<file path="src/rtl/fp_addsub_pipe_if.sv">
// Operand/result handshake bundle for fp_addsub_pipe: valid/ready on both sides.
interface fp_addsub_pipe_if #(
   parameter int unsigned EXP_W = 5,
   parameter int unsigned MAN_W = 10
);
   localparam int unsigned W = 1 + EXP_W + MAN_W;

   logic         in_valid;
   logic         in_ready;
   logic [W-1:0] a;
   logic [W-1:0] b;
   logic         op;
   logic         out_valid;
   logic         out_ready;
   logic [W-1:0] result;
   logic [3:0]   flags;

   modport master (
      output in_valid, a, b, op, out_ready,
      input  in_ready, out_valid, result, flags
   );

   modport slave (
      input  in_valid, a, b, op, out_ready,
      output in_ready, out_valid, result, flags
   );
endinterface

</file>
<file path="src/rtl/fp_addsub_pipe.sv">
// Three-stage floating-point adder/subtractor, round-to-nearest-even, flush-to-zero.
// Stages: unpack/swap/align -> magnitude add/sub -> normalise/round/pack.
module fp_addsub_pipe #(
   parameter int unsigned EXP_W = 5,
   parameter int unsigned MAN_W = 10
) (
   input  logic            CLK,
   input  logic            RESETn,
   fp_addsub_pipe_if.slave bus
);
   localparam int unsigned W    = 1 + EXP_W + MAN_W;
   localparam int unsigned XW   = MAN_W + 4;
   localparam int unsigned SHW  = $clog2(XW + 1);
   localparam int unsigned EW   = ((EXP_W > SHW) ? EXP_W : SHW) + 2;
   localparam int unsigned EMAX = (1 << EXP_W) - 1;

   typedef struct packed {
      logic             valid;
      logic             special;
      logic [W-1:0]     spec_res;
      logic [3:0]       spec_flg;
      logic             sign;
      logic [EXP_W-1:0] exp;
      logic             eff_sub;
      logic [XW-1:0]    x;
      logic [XW-1:0]    y;
   } s1_t;

   typedef struct packed {
      logic             valid;
      logic             special;
      logic [W-1:0]     spec_res;
      logic [3:0]       spec_flg;
      logic             sign;
      logic [EXP_W-1:0] exp;
      logic [XW:0]      sum;
   } s2_t;

   s1_t          s1_q, s1_d;
   s2_t          s2_q, s2_d;
   logic         out_valid_q;
   logic [W-1:0] result_q;
   logic [3:0]   flags_q;
   logic         advance_c;

   assign advance_c     = ~out_valid_q | bus.out_ready;
   assign bus.in_ready  = advance_c;
   assign bus.out_valid = out_valid_q;
   assign bus.result    = result_q;
   assign bus.flags     = flags_q;

   logic             sa, sb;
   logic [EXP_W-1:0] ea, eb;
   logic [MAN_W-1:0] ma, mb;
   logic             nan_a, nan_b, inf_a, inf_b, zero_a, zero_b, a_big;
   logic [W-1:0]     bf_c;
   logic [EXP_W-1:0] d_c;
   logic [SHW-1:0]   sh_c;
   logic [2*XW-1:0]  ysh_c;

   // Stage 1: classify, pick the larger magnitude as X, align Y with sticky collapse.
   always_comb begin
      bf_c   = {bus.b[W-1] ^ bus.op, bus.b[W-2:0]};
      {sa, ea, ma} = bus.a;
      {sb, eb, mb} = bf_c;
      nan_a  = (ea == '1) && (ma != '0);
      nan_b  = (eb == '1) && (mb != '0);
      inf_a  = (ea == '1) && (ma == '0);
      inf_b  = (eb == '1) && (mb == '0);
      zero_a = (ea == '0);
      zero_b = (eb == '0);
      a_big  = {ea, ma} >= {eb, mb};

      s1_d         = '0;
      s1_d.valid   = bus.in_valid;
      s1_d.special = 1'b1;
      if (nan_a || nan_b || (inf_a && inf_b && (sa != sb))) begin
         s1_d.spec_res = {1'b0, {EXP_W{1'b1}}, 1'b1, {(MAN_W-1){1'b0}}};
         s1_d.spec_flg = 4'b1000;
      end else if (inf_a) begin
         s1_d.spec_res = bus.a;
      end else if (inf_b) begin
         s1_d.spec_res = bf_c;
      end else if (zero_a && zero_b) begin
         s1_d.spec_res = {sa & sb, (W-1)'(0)};
      end else if (zero_a) begin
         s1_d.spec_res = bf_c;
      end else if (zero_b) begin
         s1_d.spec_res = bus.a;
      end else begin
         s1_d.special = 1'b0;
      end

      s1_d.eff_sub = sa ^ sb;
      s1_d.sign    = a_big ? sa : sb;
      s1_d.exp     = a_big ? ea : eb;
      d_c          = a_big ? (ea - eb) : (eb - ea);
      sh_c         = (32'(d_c) >= XW) ? SHW'(XW) : SHW'(d_c);
      ysh_c        = {1'b1, (a_big ? mb : ma), 3'b000, {XW{1'b0}}} >> sh_c;
      s1_d.x       = {1'b1, (a_big ? ma : mb), 3'b000};
      s1_d.y       = {ysh_c[2*XW-1:XW+1], ysh_c[XW] | (|ysh_c[XW-1:0])};
   end

   // Stage 2: magnitude add or subtract; X >= aligned Y so the difference never wraps.
   always_comb begin
      s2_d          = '0;
      s2_d.valid    = s1_q.valid;
      s2_d.special  = s1_q.special;
      s2_d.spec_res = s1_q.spec_res;
      s2_d.spec_flg = s1_q.spec_flg;
      s2_d.sign     = s1_q.sign;
      s2_d.exp      = s1_q.exp;
      s2_d.sum      = s1_q.eff_sub ? ({1'b0, s1_q.x} - {1'b0, s1_q.y})
                                   : ({1'b0, s1_q.x} + {1'b0, s1_q.y});
   end

   logic [SHW-1:0]   lz_c;
   logic [XW-1:0]    norm_c;
   logic [EW-1:0]    e_c, e2_c;
   logic [MAN_W+1:0] rnd_c;
   logic [MAN_W-1:0] mant_c;
   logic             rup_c, inexact_c;
   logic [W-1:0]     res_c;
   logic [3:0]       flg_c;

   // Stage 3: normalise, round to nearest even, detect range limits, select specials.
   always_comb begin
      lz_c = SHW'(XW);
      for (int i = 0; i < XW; i++) begin
         if (s2_q.sum[i]) lz_c = SHW'(XW - 1 - i);
      end
      if (s2_q.sum[XW]) begin
         norm_c = {s2_q.sum[XW:2], s2_q.sum[1] | s2_q.sum[0]};
         e_c    = EW'(s2_q.exp) + EW'(1);
      end else begin
         norm_c = s2_q.sum[XW-1:0] << lz_c;
         e_c    = EW'(s2_q.exp) - EW'(lz_c);
      end
      rup_c     = norm_c[2] & (norm_c[1] | norm_c[0] | norm_c[3]);
      inexact_c = |norm_c[2:0];
      rnd_c     = {1'b0, norm_c[XW-1:3]} + (MAN_W+2)'(rup_c);
      mant_c    = rnd_c[MAN_W+1] ? rnd_c[MAN_W:1] : rnd_c[MAN_W-1:0];
      e2_c      = e_c + EW'(rnd_c[MAN_W+1]);

      res_c = '0;
      flg_c = '0;
      if (s2_q.special) begin
         res_c = s2_q.spec_res;
         flg_c = s2_q.spec_flg;
      end else if (s2_q.sum == '0) begin
         res_c = '0;
      end else if ($signed(e2_c) <= 0) begin
         res_c = {s2_q.sign, (W-1)'(0)};
         flg_c = 4'b0011;
      end else if ($signed(e2_c) >= $signed(EW'(EMAX))) begin
         res_c = {s2_q.sign, {EXP_W{1'b1}}, MAN_W'(0)};
         flg_c = 4'b0101;
      end else begin
         res_c = {s2_q.sign, e2_c[EXP_W-1:0], mant_c};
         flg_c = {3'b000, inexact_c};
      end
   end

   // All stages shift together; a stalled output freezes the whole pipe.
   always_ff @(posedge CLK or negedge RESETn) begin
      if (!RESETn) begin
         s1_q        <= '0;
         s2_q        <= '0;
         out_valid_q <= 1'b0;
         result_q    <= '0;
         flags_q     <= '0;
      end else if (advance_c) begin
         s1_q        <= s1_d;
         s2_q        <= s2_d;
         out_valid_q <= s2_q.valid;
         if (s2_q.valid) begin
            result_q <= res_c;
            flags_q  <= flg_c;
         end
      end
   end
endmodule

</file>
<file path="src/flat_wrapper.sv">
// flat-port wrapper written by rule: the top's interface ports become plain ports
module fp_addsub_pipe_flat 
#(
   parameter int unsigned EXP_W = 5,
   parameter int unsigned MAN_W = 10
)
  (CLK, RESETn, bus_in_valid, bus_a, bus_b, bus_op, bus_out_ready, bus_in_ready, bus_out_valid, bus_result, bus_flags);
  fp_addsub_pipe_if #(.EXP_W(EXP_W), .MAN_W(MAN_W)) bus_i ();
  input  logic CLK;
  input  logic RESETn;
  input wire logic [$bits(bus_i.in_valid)-1:0] bus_in_valid;
  input wire logic [$bits(bus_i.a)-1:0] bus_a;
  input wire logic [$bits(bus_i.b)-1:0] bus_b;
  input wire logic [$bits(bus_i.op)-1:0] bus_op;
  input wire logic [$bits(bus_i.out_ready)-1:0] bus_out_ready;
  output wire logic [$bits(bus_i.in_ready)-1:0] bus_in_ready;
  output wire logic [$bits(bus_i.out_valid)-1:0] bus_out_valid;
  output wire logic [$bits(bus_i.result)-1:0] bus_result;
  output wire logic [$bits(bus_i.flags)-1:0] bus_flags;
  assign bus_i.in_valid = bus_in_valid;
  assign bus_i.a = bus_a;
  assign bus_i.b = bus_b;
  assign bus_i.op = bus_op;
  assign bus_i.out_ready = bus_out_ready;
  assign bus_in_ready = bus_i.in_ready;
  assign bus_out_valid = bus_i.out_valid;
  assign bus_result = bus_i.result;
  assign bus_flags = bus_i.flags;
  fp_addsub_pipe #(.EXP_W(EXP_W), .MAN_W(MAN_W)) u_core (.CLK(CLK), .RESETn(RESETn), .bus(bus_i));
endmodule
</file>
<file path="config.mk">
export PLATFORM = asap7
export DESIGN_NAME = fp_addsub_pipe_flat
export DESIGN_NICKNAME = d
export VERILOG_FILES = /design/src/rtl/fp_addsub_pipe_if.sv /design/src/rtl/fp_addsub_pipe.sv /design/src/flat_wrapper.sv
export SDC_FILE = /design/constraint.sdc
export NUM_CORES = 1
export LEC_CHECK = 0
export BUFFER_PORTS_ARGS = -buffer_cell BUFx2_ASAP7_75t_R
export CORE_ASPECT_RATIO = 0.9
export CORE_UTILIZATION = 55
export CORNER = BC
export DETAILED_ROUTE_END_ITERATION = 16
export PLACE_DENSITY = 0.75
export SLEW_MARGIN = 20
export SYNTH_ARGS = -nofsm -noshare
export SYNTH_HDL_FRONTEND = slang
export SYNTH_SLANG_ARGS = --single-unit
</file>
<file path="constraint.sdc">
# times in ps, capacitances in fF
create_clock -name CLK -period 430 [get_ports CLK]
set_clock_uncertainty 5 [all_clocks]
set_input_delay 86 -clock CLK [delete_from_list [all_inputs] [get_ports CLK]]
set_output_delay 86 -clock CLK [all_outputs]
set_load 10 [all_outputs]
</file>
==> reports/results.txt, run 1 <==
Slew margin rel. -> 0.4948
Final period utilization -> 0.9737
Most frequent cell after synthesis -> DFFASRHQNx1
Post-CTS Setup Inserts -> 0
Critical path startpoint -> u_core.s2_q[7]
LEAKAGE -> 88.18 nW
Worst-margin pin slew -> 161.7 ps
Final Critical Period -> 418.7 ps
Peak VDD IR -> 0.004024 V
P_int -> 1.450 mW
Post-synthesis cell area -> 141.1 sq um
Root buf cell -> BUFx4
Clock share of power -> 0.085
Core area -> 250.2 sq um
Switching Share -> 0.4565
Data required time of the worst path -> 464 ps
Seq pwr share -> 0.244
Total grt overflow -> 0
Total CTS buffers -> 9
WL/cell -> 2.126 um
Ports -> 59
Synth cell count leaders -> 112 x DFFASRHQNx1, 98 x INVx1, 93 x AND2x2
Maximum number of pins on one net before global-route repair -> 86
Max cap viols -> 0
# DRC -> 0
I/O Buffers -> 58
Setup tns final -> 0 ps
Class of the most critical setup path -> register to register
Htree depth -> 3
Skew-Pair Late Insertion Delay -> 53 ps
Yosys cell types -> 52
RSZ-0062 raised after global routing -> no
1st-iter DRT viols -> 363
Die area -> 324.7 sq um
Initial core utilization -> 0.5639
Sequential share of the synthesized area -> 0.3010
P per Cell Area -> 16660 nW/um^2
Routed vias/inst -> 7.800
CTS tree -> built
Asr flop ratio synth -> 1.000
HP Start -> u_core.bus.flags[3]
Crit-path slowest cell -> DFFASRHQNx1
Post-synthesis instance total -> 1066
Hold Buf Count CTS -> 0
Total Wirelength -> 2972 um
Pins Over Slew Limit -> 0
Worst path cell trace -> AND2x2 > AO22x2 > AO21x2 > OA21x2 > NAND2x1 > FAx1 > FAx1 > INVx1 > XNOR2x2 > OA21x2 > XNOR2x2 > OR2x2 > OR3x1 > OA211x2 > OR3x1 > OA211x2 > AOI21x1
1st-pass router iterations -> 4
Syn Area/Cell -> 0.1323 sq um
Diodes inserted -> 0
CP max stage delay -> 56 ps
Synthesis-to-layout area growth -> 13.52%
Post-layout util -> 0.6401
R2R Path Start -> u_core.s2_q[7]
#FFs+latches synth -> 112
Clk slew on worst S/H paths -> 31 ps
Placer congestion estimate -> 0.5630
Prevailing post-synth register cell -> DFFASRHQNx1
Fraction of layout cells with a size suffix above 1 -> 0.3789
Syn. warnings -> 1
Fmax -> 2388 MHz
Synth top area share -> 0.3010
Max Fanout on Critical Path -> 5
Total Routing Usage GR -> 0.1101
Fillcell total -> 1348
Post-cts repair resize count -> 0
Data arrival, critical path -> 452 ps
First-pass GRT wire length -> 4788 um
Clock Tree Buf Depth -> 2
FP Rows -> 55
Nets -> 1325
Post-DRT Antenna Nets -> 0
Combinational Power Share -> 0.670
# setup viols final -> 0
Vias -> 10904
Critical Path Source Type -> register
Die height -> 17.19 um
Largest area contributor in the netlist -> DFFASRHQNx1
Die Wd -> 18.88 um
Synth top area cells -> DFFASRHQNx1 30%, AND2x2 5.8%, AO21x1 5.6%
Vias in the first global route -> 9544
Status -> complete, no violations
Dpl hpwl -> 2348 um
Hold Crit Class -> register to register
Psw -> 1.218 mW
Final Hold Vio Count -> 0
Clock Sinks -> 112
Critical path endpoint category -> register
==> path summary, 6_finish.rpt <==
kind	endpoint	slack, ps	cells past startpoint
max in group asynchronous	u_core.bus.result[3]	289	2
min	u_core.bus.flags[3]	35	1
max	u_core.bus.result[14]	11	17
min reg2reg	u_core.bus.flags[3]	35	1
max reg2reg	u_core.bus.result[14]	11	17
min in group asynchronous	u_core.s2_q[38]	40	1
==> per-layer routing <==
metal / vias up / share of wire / global-route usage / wire length (um)
M1: 4124 / - / - / -
M2: 6060 / 0.38 / 0.2775 / 1120
M3: 682 / 0.51 / 0.2236 / 1505
M4: 38 / 0.10 / 0.01757 / 309
M5: 0 / 0.012 / 0.01682 / 36
M6: 0 / 0 / 0 / 0
M7: - / 0 / 0 / 0
==> placed cells by master, fill, tap and decap left out, types with 12 or more instances in the layout <==
| cell | count |
|---|---|
| AOI22x1 | 16 |
| XOR2x2 | 14 |
| MAJx2 | 25 |
| DFFASRHQNx1 | 112 |
| AND2x2 | 93 |
| OA211x2 | 38 |
| XNOR2x2 | 33 |
| OA21x2 | 36 |
| OR4x1 | 21 |
| OR3x1 | 45 |
| OAI22x1 | 12 |
| AOI21x1 | 47 |
| AND3x1 | 31 |
| AND4x1 | 17 |
| BUFx2 | 58 |
| OAI21x1 | 31 |
| NAND2x1 | 66 |
| AO221x1 | 16 |
| TIEHIx1 | 112 |
| AO22x1 | 12 |
| OR2x2 | 15 |
| AO21x1 | 91 |
| NOR2x1 | 30 |
| BUFx3 | 92 |
| INVx1 | 97 |
==> worst max-delay path, delay by kind of cell (launching register included) <==
kind            cells  cell delay (ps)
xor+xnor            2               53
flops               1               56
compound gates      7              140
buf+inv             1               15
fa+ha+maj           2               41
simple gates        5               92
==> cell families (layout without fill, tap and decap cells) <==
logic type      after synthesis  in the layout  share of synthesized area
compound gates              364            364                     0.3155
simple gates                345            345                     0.2283
buf+inv                     167            278                    0.07100
flops                       112            112                     0.3010
xor+xnor                     47             47                    0.05343
fa+ha+maj                    30             30                    0.03049
other cells                   1            112                  0.0003100
==> stage by stage <==
stage	hold slack, ps	cell area (sq um)	instances	total power [mW]	setup WS (ps)
4_1_cts	34.23	160.1	1398	2.661	13.15
3_3_place_gp	32.97	157.6	1382	2.426	-4.350
2_1_floorplan	31.88	146.0	1177	2.192	0.2707
6_report	34.63	160.1	1398	2.669	11.30
5_1_grt	33.87	160.1	1398	2.752	1.629
3_5_place_dp	33.67	157.6	1382	2.440	-7.259
==> power by group through the flow <==
stage          clock (mW)  sequential, mW  combinational [mW]
2_1_floorplan           0           0.626                1.57
3_3_place_gp            0           0.660                1.77
3_5_place_dp            0           0.662                1.78
4_1_cts             0.229           0.651                1.78
5_1_grt             0.239           0.661                1.85
6_report            0.228           0.652                1.79
==> final cells by class <==
class                      count  area [sq um]  share of cell area
inverter                     101         4.491             0.02804
tap                          110         3.208             0.02003
clock inverter                 7         1.677             0.01047
sequential                   112         42.46              0.2651
timing repair buffer         161         13.88             0.08667
tie                          112         4.899             0.03059
clock buffer                   9        0.9185            0.005736
multi-input combinational    786         88.62              0.5533
==> state kept, by name, indices dropped and copies added, names as in the netlist <==
name                  flops
u_core.s2_q              40
u_core.bus.flags          4
u_core.bus.result        16
u_core.s1_q              51
u_core.bus.out_valid      1
Note: power is estimated with default switching activity, not from simulation.
==> run 2: changes to the inputs <==
--- a/config.mk
+++ b/config.mk
@@ -6,11 +6,13 @@
 export NUM_CORES = 1
 export LEC_CHECK = 0
 export BUFFER_PORTS_ARGS = -buffer_cell BUFx2_ASAP7_75t_R
+export CELL_PAD_IN_SITES_DETAIL_PLACEMENT = 1
+export CELL_PAD_IN_SITES_GLOBAL_PLACEMENT = 2
 export CORE_ASPECT_RATIO = 0.9
-export CORE_UTILIZATION = 55
+export CORE_UTILIZATION = 38
 export CORNER = BC
 export DETAILED_ROUTE_END_ITERATION = 16
-export PLACE_DENSITY = 0.75
+export PLACE_DENSITY = 0.76
 export SLEW_MARGIN = 20
 export SYNTH_ARGS = -nofsm -noshare
 export SYNTH_HDL_FRONTEND = slang
==> reports/results.txt, run 2 (same netlist as run 1, synthesis figures left out) <==
Vias in the first global route -> 10231
Hold Buf Count CTS -> 0
DP Area -> 159.4 sq um
Max Fanout on Critical Path -> 8
Diodes inserted -> 0
LEAKAGE -> 89.84 nW
Fraction of layout cells with a size suffix above 1 -> 0.3888
First-pass GRT wire length -> 5673 um
Class of the most critical setup path -> register to register
Critical Path Source Type -> register
Seq pwr share -> 0.243
Skew-Pair Late Insertion Delay -> 55 ps
Final instance area -> 162.0 sq um
Hold Crit Class -> register to register
Critical path endpoint category -> register
Maximum number of pins on one net before global-route repair -> 85
Vias -> 11054
Data arrival, critical path -> 458 ps
Clock share of power -> 0.077
FP Rows -> 67
Status -> complete, no violations
Post-DRT Antenna Nets -> 0
Die height -> 20.28 um
P per Cell Area -> 16690 nW/um^2
Total Routing Usage GR -> 0.09906
Fillcell total -> 2393
Largest register FFs -> 51
Initial core utilization -> 0.3851
Data required time of the worst path -> 464 ps
1st-iter DRT viols -> 248
Commonest non-fill, non-tap cell in the layout -> BUFx3
Inst Count DP -> 1420
WL/cell -> 2.571 um
Clk slew on worst S/H paths -> 28 ps
Clock Tree Buf Depth -> 2
Top reg by flops -> u_core.s1_q
Placer congestion estimate -> 0.5883
Total CTS buffers -> 9
Global routing M3 resource utilization -> 0.2087
Nets -> 1347
Pins Over Slew Limit -> 0
Htree depth -> 3
Switching Share -> 0.4536
GR Layer Usage M2 -> 0.2339
Psw -> 1.226 mW
Routed vias/inst -> 7.660
Total power draw -> 2.703 mW
1st-pass router iterations -> 3
# DRC -> 0
Max cap viols -> 0
Dpl hpwl -> 2956 um
Slew margin rel. -> 0.2631
I/O Buffers -> 58
Total Wirelength -> 3710 um
# setup viols final -> 0
Die area -> 452.4 sq um
Die Wd -> 22.31 um
Final Critical Period -> 423.4 ps
Ports -> 59
Core area -> 366.3 sq um
Top Usage Layer GRT -> M2
Fmax -> 2362 MHz
WHS -> 33.64 ps
Worst-margin pin slew -> 235.8 ps
Total grt overflow -> 0
Root buf cell -> BUFx4
Combinational Power Share -> 0.679
Synthesis-to-layout area growth -> 14.80%
Final period utilization -> 0.9847
P_int -> 1.477 mW
Non-filler cells, final -> 1443
Final Hold Vio Count -> 0
CTS tree -> built
Clock Sinks -> 112
Post-layout util -> 0.4421
Commonest non-fill, non-tap cells in the layout -> 113 x BUFx3, 112 x DFFASRHQNx1, 112 x TIEHIx1
Peak VDD IR -> 0.004639 V
M4 Usage GRT -> 0.02152
run 2: cell count changes in the layout (fill, tap and decap cells not counted):
cell | previous run | this run
BUFx3 | 92 | 113
BUFx2 | 58 | 59
BUFx6f | 11 | 12
BUFx8 | 0 | 1
CKINVDCx10 | 1 | 0
CKINVDCx5p33 | 2 | 1
CKINVDCx8 | 1 | 0
INVx11 | 1 | 0
INVx3 | 2 | 3
INVx4 | 0 | 1
INVx5 | 1 | 0
run 2: worst paths after layout:
kind / startpoint / endpoint / slack, ps / cells after the start
worst max-delay path: u_core.s2_q[7] / u_core.bus.result[10] / 7 / 14
worst min-delay path: u_core.s1_q[52] / u_core.s2_q[38] / 34 / 1
worst max register to register: u_core.s2_q[7] / u_core.bus.result[10] / 7 / 14
worst min register to register: u_core.s1_q[52] / u_core.s2_q[38] / 34 / 1
max in group asynchronous: RESETn / u_core.s2_q[31] / 281 / 2
min in group asynchronous: RESETn / u_core.s1_q[26] / 45 / 1
run 2: worst max-delay path: stages, from the launching register on:
cell,delay (ps)
DFFASRHQNx1,56
AND2x2,21
AO22x2,19
AO21x2,21
OA21x2,20
BUFx3,18
AND3x1,15
OR4x1,34
OA33x2,31
OR4x2,39
OR4x2,43
AO21x1,23
AOI21x1,23
OA21x2,23
AO21x2,15
run 2: cell type report:
| cell class | instances | area (sq um) | share of cell area |
|---|---|---|---|
| Inverter | 101 | 4.491 | 0.02773 |
| Sequential cell | 112 | 42.46 | 0.2622 |
| Tap cell | 134 | 3.907 | 0.02413 |
| Clock buffer | 11 | 1.166 | 0.007202 |
| Multi-Input combinational cell | 786 | 88.62 | 0.5472 |
| Clock inverter | 4 | 0.5540 | 0.003421 |
| Tie cell | 112 | 4.899 | 0.03025 |
| Timing Repair Buffer | 183 | 15.86 | 0.09795 |
run 2: through the flow:
step / setup WS (ps) / TNS (ps)
after CTS: 8.447 / 0
after floorplan: 0.2707 / 0
after global routing: -0.1454 / -0.1857
after global placement: -0.1022 / -0.1022
after detailed placement: -6.281 / -6.281
final: 6.577 / 0
run 2: power groups by stage:
stage	combinational, mW	sequential (mW)	clock, mW
after floorplan	1.57	0.626	0
after global placement	1.79	0.669	0
after detailed placement	1.81	0.672	0
after CTS	1.81	0.660	0.211
after global routing	1.91	0.670	0.222
final	1.84	0.658	0.208
run 2: per-layer routing:
metal  vias to the layer above  routed length, um
M4                          39                245
M2                        6404               1531
M3                         445               1886
M7                           -                  0
M5                           0                 47
M1                        4166                  -
M6                           0                  0
run 2: repair_timing:
action,CTS,global route
endpoints found under the setup margin,0,5
gates resized for setup,0,2
setup buffers,0,8
==> run 3: changes to the inputs <==
--- a/config.mk
+++ b/config.mk
@@ -13,6 +13,7 @@
 export CORNER = BC
 export DETAILED_ROUTE_END_ITERATION = 16
 export PLACE_DENSITY = 0.76
+export SETUP_SLACK_MARGIN = 10.0
 export SLEW_MARGIN = 20
 export SYNTH_ARGS = -nofsm -noshare
 export SYNTH_HDL_FRONTEND = slang
==> reports/results.txt, run 3 (same netlist as run 1, synthesis figures left out) <==
Status -> complete, no violations
Ports -> 59
Final period utilization -> 0.9622
Diodes inserted -> 0
Total CTS buffers -> 9
1st-iter DRT viols -> 225
WL/cell -> 2.489 um
I/O Buffers -> 58
Die height -> 20.28 um
Hold Crit Endpoint -> u_core.bus.flags[3]
Non-filler cells, final -> 1448
Worst-margin pin slew -> 150.1 ps
Post-DRT Antenna Nets -> 0
Hold Buf Count CTS -> 0
Clk slew on worst S/H paths -> 27 ps
Clock share of power -> 0.078
P_int -> 1.512 mW
M4 Usage GRT -> 0.02067
Vias in the first global route -> 10021
LEAKAGE -> 90.73 nW
Peak VDD IR -> 0.004311 V
Setup tns final -> 0 ps
FP Rows -> 67
Register Area -> 42.46 sq um
# setup viols final -> 0
R2R Path End -> u_core.bus.result[10]
Seq pwr share -> 0.234
Pins Over Slew Limit -> 0
Hold path depth -> 1
Final Critical Period -> 413.7 ps
Clock Tree Buf Depth -> 2
Skew-Pair Late Insertion Delay -> 54 ps
First-pass GRT wire length -> 5535 um
Class of the most critical setup path -> register to register
Commonest non-fill, non-tap cell in the layout -> BUFx3
Area of the multi-input gates -> 88.88 sq um
Total Wirelength -> 3604 um
Root buf cell -> BUFx4
Slew margin rel. -> 0.5309
Hold Crit Class -> register to register
CTS tree -> built
Synthesis-to-layout area growth -> 15.82%
Top Usage Layer GRT -> M2
Vias -> 10878
R2r worst-path depth -> 14
Psw -> 1.246 mW
Initial core utilization -> 0.3851
1st-pass router iterations -> 4
Htree depth -> 3
Nets -> 1352
Dpl hpwl -> 2895 um
Placer congestion estimate -> 0.5923
Global routing M3 resource utilization -> 0.2006
Fraction of layout cells with a size suffix above 1 -> 0.3942
Clock Sinks -> 112
Commonest non-fill, non-tap cells in the layout -> 117 x BUFx3, 112 x DFFASRHQNx1, 112 x TIEHIx1
Combinational Power Share -> 0.687
Fillcell total -> 2430
Data arrival, critical path -> 449 ps
P per Cell Area -> 16880 nW/um^2
Data required time of the worst path -> 465 ps
Flop-to-flop setup slack -> 16 ps
Critical Path Source Type -> register
Total grt overflow -> 0
Routed vias/inst -> 7.512
Largest register FFs -> 51
Top reg by flops -> u_core.s1_q
Die area -> 452.4 sq um
RSZ-0062 raised after global routing -> yes
# DRC -> 0
Die Wd -> 22.31 um
Total Routing Usage GR -> 0.09599
HP Start -> u_core.bus.flags[3]
Critical path endpoint category -> register
Fmax -> 2417 MHz
Final Hold Vio Count -> 0
Core area -> 366.3 sq um
Max cap viols -> 0
Inst Count DP -> 1403
Maximum number of pins on one net before global-route repair -> 67
Max Fanout on Critical Path -> 8
GR Layer Usage M2 -> 0.2307
R2R Path Start -> u_core.s2_q[5]
Switching Share -> 0.4519
==> run 3: timing repair <==
action / in CTS / in global routing
gates resized for setup: 0 / 5
setup buffers: 4 / 26
endpoints found under the setup margin: 12 / 17
cloned: 0 / 0
pin swaps: 2 / 18
==> run 3: worst max-delay path, stage by stage, from the launching register on <==
cell and delay, ps:
DFFASRHQNx1 49, AND2x2 20, AO22x2 18, AO21x2 21, OA21x2 23, BUFx3 19
AND3x1 14, OR4x1 35, OA33x2 33, OR4x2 37, OR4x2 37, OA21x2 22
OA222x2 24, AOI211x1 19, AO21x2 21
==> run 3: worst max path at each step <==
stage | startpoint | end | slack (ps) | cells after the start
global route | u_core.s2_q[5] | u_core.bus.result[10] | 8 | 14
CTS | u_core.s2_q[7] | u_core.bus.result[3] | 10 | 17
global placement | bus_b[10] | u_core.s1_q[0] | 3 | 15
floorplan | bus_a[14] | u_core.s1_q[0] | 10 | 15
detailed placement | bus_b[10] | u_core.s1_q[0] | -2 | 15
finish | u_core.s2_q[5] | u_core.bus.result[10] | 16 | 14
==> run 3: layout make-up <==
class                           count  area share
Tap cell                          134     0.02391
Timing Repair Buffer              188     0.09994
Clock buffer                        9    0.005621
Multi-Input combinational cell    786      0.5439
Inverter                          101     0.02748
Tie cell                          112     0.02998
Sequential cell                   112      0.2598
Clock inverter                      6    0.009280
==> run 3: per-stage QoR <==
stage | instance area (sq um) | hold WS (ps) | utilization | setup slack [ps] | power [mW]
floorplan | 146.5 | 31.88 | - | 10.18 | 2.195
global placement | 158.0 | 33.02 | 0.4312 | 2.734 | 2.445
detailed placement | 158.0 | 33.27 | 0.4312 | -2.388 | 2.456
CTS | 160.8 | 33.40 | 0.4390 | 10.39 | 2.675
global route | 163.4 | 33.08 | 0.4461 | 8.497 | 2.860
finish | 163.4 | 33.47 | 0.4461 | 16.27 | 2.758
==> run 3: metal layers <==
layer | vias to the layer above | routed length, um
M1 | 4177 | -
M2 | 6252 | 1490
M3 | 412 | 1818
M4 | 37 | 254
M5 | 0 | 41
M6 | 0 | 0
M7 | - | 0
==> run 3: power by group through the flow <==
stage          clock network (mW)  registers, mW  logic [mW]
3_5_place_dp                    0          0.666        1.79
5_1_grt                     0.230          0.656        1.97
6_report                    0.216          0.646        1.90
2_1_floorplan                   0          0.626        1.57
3_3_place_gp                    0          0.665        1.78
4_1_cts                     0.219          0.654        1.80
